**config.mk**
```make
export PLATFORM = ihp-sg13g2
export DESIGN_NAME = prio_encoder_4x2
export DESIGN_NICKNAME = d
export VERILOG_FILES = /design/src/rtl/prio_encoder_4x2.sv
export SDC_FILE = /design/constraint.sdc
export NUM_CORES = 1
export LEC_CHECK = 0
export ABC_AREA = 1
export CELL_PAD_IN_SITES_DETAIL_PLACEMENT = 1
export CELL_PAD_IN_SITES_GLOBAL_PLACEMENT = 1
export CORE_AREA = 18 18 81 84
export DETAILED_ROUTE_END_ITERATION = 7
export DIE_AREA = 0 0 99 102
export DONT_BUFFER_PORTS = 1
export PLACE_DENSITY = 0.3
export SLEW_MARGIN = 20
export SYNTH_ARGS = -nofsm -noshare
export SYNTH_HDL_FRONTEND = slang
export SYNTH_SLANG_ARGS = --single-unit
```
**constraint.sdc**
```tcl
create_clock -name clk -period 0.8 [get_ports clk]
set_clock_uncertainty 0.1 [all_clocks]
set_input_delay 0.24 -clock clk [delete_from_list [all_inputs] [get_ports clk]]
set_output_delay 0.24 -clock clk [all_outputs]
set_load 0.1 [all_outputs]
```
**src/rtl/prio_encoder_4x2.sv**
```systemverilog
// 4-to-2 priority encoder with an any-request flag.
// Bit 3 of the request vector has the highest priority. The outputs are
// either registered (one cycle of latency) or purely combinational,
// selected by REG_OUT.
module prio_encoder_4x2 #(
  parameter bit REG_OUT = 1'b1
) (
  input  logic       clk,
  input  logic       rst,
  input  logic [3:0] y,
  output logic [1:0] a,
  output logic       valid
);

  logic [1:0] a_d;
  logic       valid_d;

  // Encode the highest-numbered asserted request bit. All-zero input gives index 0 with valid low.
  always_comb begin
    a_d     = 2'd0;
    valid_d = 1'b0;
    casez (y)
      4'b1???: begin a_d = 2'd3; valid_d = 1'b1; end
      4'b01??: begin a_d = 2'd2; valid_d = 1'b1; end
      4'b001?: begin a_d = 2'd1; valid_d = 1'b1; end
      4'b0001: begin a_d = 2'd0; valid_d = 1'b1; end
      default: begin a_d = 2'd0; valid_d = 1'b0; end
    endcase
  end

  generate
    if (REG_OUT) begin : g_reg
      logic [1:0] a_q;
      logic       valid_q;

      // Output registers load every edge. Reset clears them immediately, without waiting for clk.
      always_ff @(posedge clk or posedge rst) begin
        if (rst) begin
          a_q     <= 2'd0;
          valid_q <= 1'b0;
        end else begin
          a_q     <= a_d;
          valid_q <= valid_d;
        end
      end

      assign a     = a_q;
      assign valid = valid_q;
    end else begin : g_comb
      // In the combinational build the clock and reset are intentionally left unused.
      logic unused_clk_rst;
      assign unused_clk_rst = clk ^ rst;

      assign a     = a_d;
      assign valid = valid_d;
    end
  endgenerate

endmodule

```
==> run metrics, run 1 <==
top cell type's share of synthesized area=68.1%; grt Metal4 use=0%; clk slew on worst S/H paths=30 ps; Post-Syn Instances=12; Max transition margin=96.9%; total CTS buffers=3; Max Fclk=about 1300 MHz; Primary FF master, synth=dfrbpq_1; Synth cell types=5; setup bufs post-CTS=0; Mapped Area=216 um^2; Synth Register Bits=3; crit-path leading delay family=flip-flops; worst vdd ir=1.40 mV; Crit Path Category=reg2out; CP Data Required Time=460 ps; startpoint class of the critical path=flip-flop; std cell rows=17; GRT Total Usage=1.07%; Layout Nets=26; sw frac=21.9%; Pwr Total=about 0.00038 W; Synth area leader=dfrbpq_1; Pwr Density=1160 nW/um^2; clk root buf=buf_2; Hold Crit Start=y[3]; final slew viol count=0; WL/cell=29.4 um; critical path's slowest cell=dfrbpq_1; cell-internal power=0.000293 W; cell chain of the critical path=buf_8; vias in the first global route=98; gpl congestion=~0.48; Area Overhead vs Synth=49.6%; max-fanout violation count=0; syn nets=18; hold depth=2; Overflow after GRT=0; Util after Layout=8.05%; global-route wire length before repair=approximately 820 um; fraction of layout cells with a size suffix above 1=57.9%; clock power share=33.4%; DRC=0; period utilization=96.9%; io pins=9; clock buffer depth=2; Metal2 usage=under 10%; WP buf/inv=1; Detailed Routing Iterations Pass 1=2; crit path DAT=430 ps; RSZ-0062 raised after global routing=yes; min Tclk post-route=775 ps; worst min-delay path category=in2reg; final setup margin=25.1 ps; Lkg Pwr=229 nW; most common cell in the synthesized netlist=inv_1; Antenna Nets Post-Route=0; Seq/Total Area, Yosys=68.1%; grt Metal3 use=2.30%; Avg Cell Area, Syn=18.0 um^2; Non-Filler Instances=19; outcome=finished clean; Crit Path Max Fanout=1; die width=99 um; clk sinks=3; Die H=102 um; Initial Utilization=between 5 and 6%; die area=10100 um^2; Finish-stage setup viols=0; Hold EP=a[0]; placed cells=15; max-capacitance violation count=0; Port Buffers=0; Total Wirelength=between 500 and 600 um; sequential power share=53.9%; TritonCTS clock tree=done; commonest cells in the netlist=inv_1, dfrbpq_1, nand2_1, nor2_2, nand2_2; Final Hold Fails=0; Place WS=163 ps; Core ar.=4010 um^2; top post-synthesis cells by area=dfrbpq_1, inv_1, nor2_2; Max stage delay on crit path=~190 ps; H-Tree Depth=1; grt peak-use layer=Metal3; largest net degree at the start of global routing=4; ant diodes=0; number of fill cells=319; slew of the pin with the lowest slew margin=76.7 ps; NetSw=slightly above 0.00008 W; drt via density=4.05; Setup crit end kind=output pin; initial antenna violation count=0; Comb pwr share=12.7%; Yosys warning count=1; Via Count=77; Tap Count=0; Starting DRT DRC Count=10
## power groups by stage
stage / clock, W / sequential [W] / combinational (W)
after floorplan: 0 / 0.000224 / 0.00000700
after global placement: 0 / 0.000201 / 0.0000475
after detailed placement: 0 / 0.000202 / 0.0000480
after CTS: 0.000130 / 0.000200 / 0.0000480
after global routing: 0.000147 / 0.000202 / 0.0000496
final: 0.000125 / 0.000202 / 0.0000475
## repair_timing
action / CTS / global route
resized for setup: 0 / 2
setup endpoints to repair: 0 / 3
hold buffers: 0 / 0
## placed cells by master (no fill, tap or decap)
cell / n
nand2_2: 1
inv_1: 5
nand2_1: 2
buf_8: 3
dfrbpq_1: 1
dfrbpq_2: 2
nor2_2: 2
buf_2: 3
## cells by family after synthesis
kind of cell,Yosys count,synth area share [%]
buffers and inverters,4,10.1
flip-flops,3,68.1
AND/OR/NAND/NOR,5,21.8
## state kept, by name, summed over array words and instances, names as in the netlist
register  count
a             2
valid         1
## metal layers
metal	part of all wire [%]	wire, um
Metal4	0	0
Metal3	66	371
Metal2	34	188
Metal5	0	0
## worst max path at each step
stage / from / slack, ps / cells after the start / to
2_1_floorplan: a[0] / 30 / 0 / a[0]
3_3_place_gp: a[0] / 170 / 1 / a[0]
3_5_place_dp: valid / 160 / 1 / valid
4_1_cts: valid / 8 / 1 / valid
5_1_grt: valid / -5 / 1 / valid
6_report: a[1] / 30 / 1 / a[1]
## metrics by stage
step	setup TNS [ps]	cell area, um^2	hold slack [ps]
3_5_place_dp	0	287	247
6_report	0	323	109
4_1_cts	0	319	101
5_1_grt	-12.1	323	93.4
3_3_place_gp	0	287	243
2_1_floorplan	0	216	237
## cell type report
cell class	count	area, um^2	area share, %
clock inverter	1	5.44	1.69
timing repair buffer	3	70.8	21.9
inverter	4	21.8	6.74
sequential	3	151	46.6
multi-input combinational	5	47.2	14.6
clock buffer	3	27.2	8.43
No activity file was read; power rests on OpenSTA's default activity.
==> run 2, diff against run 1 <==
- MAX_ROUTING_LAYER: default -> Metal4
==> run 2 against run 1 <==
Non-clock buffer count unchanged; sequential share of layout area unchanged; utilization stayed put; critical path depth stayed put.
==> run metrics, run 2 (synthesized netlist as in run 1, its figures left out) <==
Via Count=77 (unchanged); Total Wirelength=559 um (unchanged); crit path DAT=440 ps (about the same); most frequent cells in the layout=inv_1, buf_2, buf_8; Pwr Density=1160 nW/um^2 (about the same); clk sinks=3 (unchanged); global-route wire length before repair=813 um (-0.85%); Placed Area=287 um^2 (unchanged); GRT Total Usage=1.48% (+0.41 points); min Tclk post-route=775 ps (+0.117 ps); crit path launch=a[1]; cell chain of the critical path=buf_8; Final Cell Area=323 um^2 (unchanged); period utilization=96.9% (about the same); Hold WS=109 ps (-0.101 ps); Max Fclk=1290 MHz (about the same); Crit Path Max Fanout=1 (unchanged); final slew viol count=0 (unchanged); Detailed Routing Iterations Pass 1=2 (unchanged); io pins=9 (unchanged); gpl congestion=0.595 (+25%); Worst path depth=1 (unchanged); setup bufs post-CTS=0 (unchanged); startpoint class of the critical path=flip-flop; Place WS=163 ps (unchanged); Util after Layout=8.05% (unchanged); max-fanout violation count=0 (unchanged); DRC=0 (unchanged); Hold Crit Start=y[3]; fraction of layout cells with a size suffix above 1=57.9% (unchanged); crit-path leading delay family=flip-flops; H-Tree Depth=1 (unchanged); Lkg Pwr=229 nW (unchanged); total CTS buffers=3 (unchanged); Initial Utilization=5.38% (unchanged); worst min-delay path category=in2reg; final setup margin=24.9 ps (-0.117 ps); commonest non-fill, non-tap cell in the layout=inv_1; Final Hold Fails=0 (unchanged); WP buf/inv=1 (unchanged); worst vdd ir=1.40 mV (unchanged); initial antenna violation count=0 (unchanged); Port Buffers=0 (unchanged); clock buffer depth=2 (unchanged); Area Overhead vs Synth=49.6% (unchanged); vias in the first global route=100 (+2.0%); largest net degree at the start of global routing=4 (unchanged); end of the critical path=a[1]; clk slew on worst S/H paths=30 ps (about the same); Antenna Nets Post-Route=0 (unchanged); WL/cell=29.4 um (unchanged); TritonCTS clock tree=done; std cell rows=17 (unchanged); Layout Nets=26 (unchanged); Max stage delay on crit path=190 ps (about the same); number of fill cells=319 (unchanged); Overflow after GRT=0 (unchanged); Crit Path Category=reg2out; Starting DRT DRC Count=10 (unchanged); die area=10100 um^2 (unchanged); slew of the pin with the lowest slew margin=76.7 ps (unchanged); Finish-stage setup viols=0 (unchanged); critical path's slowest cell=dfrbpq_1; ant diodes=0 (unchanged); die width=99 um (unchanged); RSZ-0062 raised after global routing=yes; max reg flops=2 (unchanged); clk root buf=buf_2; Die H=102 um (unchanged); outcome=finished clean; Tap Count=0 (unchanged); Core ar.=4010 um^2 (unchanged); max-capacitance violation count=0 (unchanged); drt via density=4.05 (unchanged); CP Data Required Time=460 ps (about the same); Max transition margin=96.9% (unchanged); Setup crit end kind=output pin
-- run 2: worst min path at each step --
stage                end  slack, ps  cells past startpoint
global route        a[0]         90                      2
floorplan           a[0]        240                      2
global placement    a[0]        240                      2
finish              a[0]        110                      2
detailed placement  a[0]        250                      2
CTS                 a[0]        100                      2
-- run 2: per-layer routing --
layer	global-route usage, %	routed length, um	up-vias
Metal1	-	-	48
Metal2	1.93	188	29
Metal3	2.30	371	0
Metal4	0	0	0
Metal5	-	0	-
-- run 2: what timing repair did --
action / in CTS / in global routing
endpoints found under the setup margin: 0 / 3
resized for setup: 0 / 2
hold buffers: 0 / 0
-- run 2: cell type report --
class / instances / area [um^2] / share of cell area, %
clock buffer: 3 / 27.2 / 8.43
timing repair buffer: 3 / 70.8 / 21.9
sequential: 3 / 151 / 46.6
clock inverter: 1 / 5.44 / 1.69
multi-input combinational: 5 / 47.2 / 14.6
inverter: 4 / 21.8 / 6.74
-- run 2: power breakdown --
| part | switching, W | internal (W) |
|---|---|---|
| sequential | 0.00000268 | 0.000200 |
| clock | 0.0000484 | 0.0000768 |
| combinational | 0.0000311 | 0.0000164 |
| total | 0.0000821 | 0.000293 |
-- run 2: per-stage QoR --
stage	std cells	total power [W]	TNS (ps)
floorplan	12	0.000231	0
global placement	15	0.000249	0
detailed placement	15	0.000250	0
CTS	19	0.000378	0
global route	19	0.000399	-12.1
finish	19	0.000375	0
==> run 3, diff against run 2 <==
- ABC_AREA: 1 -> default
- REMOVE_ABC_BUFFERS: default -> 1
==> run 3 against run 2 <==
Cell area is 7.3% lower; sequential power hardly changed; flip-flop and latch count stayed put; die area stayed put; synthesized cell count is 33% lower; maximum frequency is 0.75% higher; utilization is 0.59 points lower; worst setup slack better by 5.8 ps; global-route usage is 0.10 points lower; first-iteration DRC count is 10% lower.
==> run metrics, run 3 <==
outcome=finished clean; Final TNS setup=0 ps (unchanged); die area=10100 um^2 (unchanged); DRC=0 (unchanged); setup bufs post-CTS=0 (unchanged); io pins=9 (unchanged); Total Wirelength=517 um (-7.5%); Layout Nets=22 (-15%); Util after Layout=7.47% (-0.59 points); top cell type's share of synthesized area=76.4% (+8.3 points); total CTS buffers=3 (unchanged); die width=99 um (unchanged); Final HPWL DP=around 450 um; Synth cell types=5 (unchanged); largest net degree at the start of global routing=4 (unchanged); Mapped Area=192 um^2 (-11%); worst min-delay path category=in2reg; ant diodes=0 (unchanged); period utilization=96.2% (-0.72 points); grt Metal4 use=0% (unchanged); Yosys warning count=1 (unchanged); clk sinks=3 (unchanged); Antenna Nets Post-Route=0 (unchanged); Synth area leader=dfrbpq_1; WP buf/inv=1 (unchanged); top post-synthesis cells by area=dfrbpq_1, a21o_1, or3_1; most frequent cells in the layout=inv_1, buf_2, buf_8; worst vdd ir=1.07 mV (-24%); grt peak-use layer=Metal3; Worst path depth=1 (unchanged); crit-path leading delay family=flip-flops; Seq/Total Area, Yosys=76.4% (+8.3 points); Initial Utilization=4.80% (-0.59 points); Synth Register Bits=3 (unchanged); Crit Path Category=reg2out; Crit Path Max Fanout=1 (unchanged); clk slew on worst S/H paths=30 ps (about the same); Primary FF master, synth=dfrbpq_1; initial antenna violation count=0 (unchanged); drt via density=5.20 (+28%); Max Fclk=1300 MHz (+0.75%); Starting DRT DRC Count=9 (-1); grt Metal3 use=2.38% (+0.074 points); CP Data Required Time=460 ps (about the same); Avg Cell Area, Syn=24.0 um^2 (+34%); gpl congestion=0.595 (about the same); Hold Crit Start=y[3]; slew of the pin with the lowest slew margin=75.4 ps (-1.35 ps); critical path's slowest cell=dfrbpq_1; clk root buf=buf_2; Core ar.=4010 um^2 (unchanged); fraction of layout cells with a size suffix above 1=53.3% (-4.6 points); crit path launch=a[0]; Finish-stage setup viols=0 (unchanged); max-fanout violation count=0 (unchanged); min Tclk post-route=769 ps (-5.76 ps); Area Overhead vs Synth=55.7%; vias in the first global route=88 (-12%); Hold WS=106 ps (-2.85 ps); Tap Count=0 (unchanged); Max transition margin=97.0% (about the same); clock buffer depth=2 (unchanged); max reg flops=2 (unchanged); cell chain of the critical path=buf_8; Pwr Density=1240 nW/um^2 (+6.4%); Setup crit end kind=output pin; FF/Latch Area=151 um^2 (unchanged); Max stage delay on crit path=180 ps (about the same); Via Count=78 (+1.3%); WL/cell=34.5 um (+17%); number of fill cells=319 (unchanged); area occupied by multi-input gates=34.5 um^2 (-27%); startpoint class of the critical path=flip-flop; GRT Total Usage=1.38% (-0.10 points); Post-Syn Instances=8 (-4); Hold EP=a[0]; Port Buffers=0 (unchanged); crit path DAT=430 ps (about the same); std cell rows=17 (unchanged); Detailed Routing Iterations Pass 1=4 (+2); global-route wire length before repair=741 um (-8.9%); Die H=102 um (unchanged); Final Hold Fails=0 (unchanged); most common cell in the synthesized netlist=dfrbpq_1; TritonCTS clock tree=done; max-capacitance violation count=0 (unchanged); Metal2 usage=1.50% (-0.42 points); H-Tree Depth=1 (unchanged); RSZ-0062 raised after global routing=no; commonest cells in the netlist=dfrbpq_1, inv_1, a21o_1, or2_1, or3_1; final slew viol count=0 (unchanged); hold depth=1 (-1); Overflow after GRT=0 (unchanged); Lkg Pwr=231 nW (+0.71%)
[run 3: changes by cell type in the layout (fill, tap and decap cells not counted)]
cell,before,now
a21o_1,0,1
inv_1,5,3
nand2_1,2,0
nand2_2,1,0
nor2_2,2,0
or2_1,0,1
or3_1,0,1
[run 3: cells by family after synthesis]
| logic type | synth area share, % |
|---|---|
| AND/OR/NAND/NOR | 11.3 |
| flip-flops | 76.4 |
| buffers and inverters | 5.66 |
| AO/OA/AOI/OAI | 6.60 |
[run 3: through the flow]
step / instance area (um^2) / power (W) / instances / setup slack (ps)
floorplan: 192 / 0.000229 / 8 / 34.9
global route: 299 / 0.000391 / 15 / 2.81
finish: 299 / 0.000370 / 15 / 30.7
CTS: 296 / 0.000374 / 15 / 10.6
global placement: 263 / 0.000247 / 11 / 119
detailed placement: 263 / 0.000248 / 11 / 109
[run 3: worst max-delay path by stage]
stage,end,slack (ps)
2_1_floorplan,a[0],30
3_3_place_gp,valid,120
3_5_place_dp,valid,110
4_1_cts,valid,10
5_1_grt,a[0],3
6_report,a[0],30
[run 3: what timing repair did]
item | in CTS | in global routing
hold buffers | 0 | 0
gates resized for setup | 0 | 2
setup endpoints to repair | 0 | 2
[run 3: metal layers]
metal	wire, um	up-vias
Metal5	0	-
Metal4	0	0
Metal3	386	0
Metal2	130	38
Metal1	-	40
[run 3: power breakdown]
part | internal, W | total, W | switching, W
Combinational | 0.0000160 | 0.0000454 | 0.0000294
Sequential | 0.000200 | 0.000202 | 0.00000246
Clock | 0.0000767 | 0.000123 | 0.0000457
Total | 0.000292 | 0.000370 | 0.0000776
[run 3: cell type report]
class	instances	area share (%)
Sequential cell	3	50.3
Timing Repair Buffer	3	23.6
Multi-Input combinational cell	3	11.5
Clock buffer	3	9.09
Inverter	2	3.64
Clock inverter	1	1.82
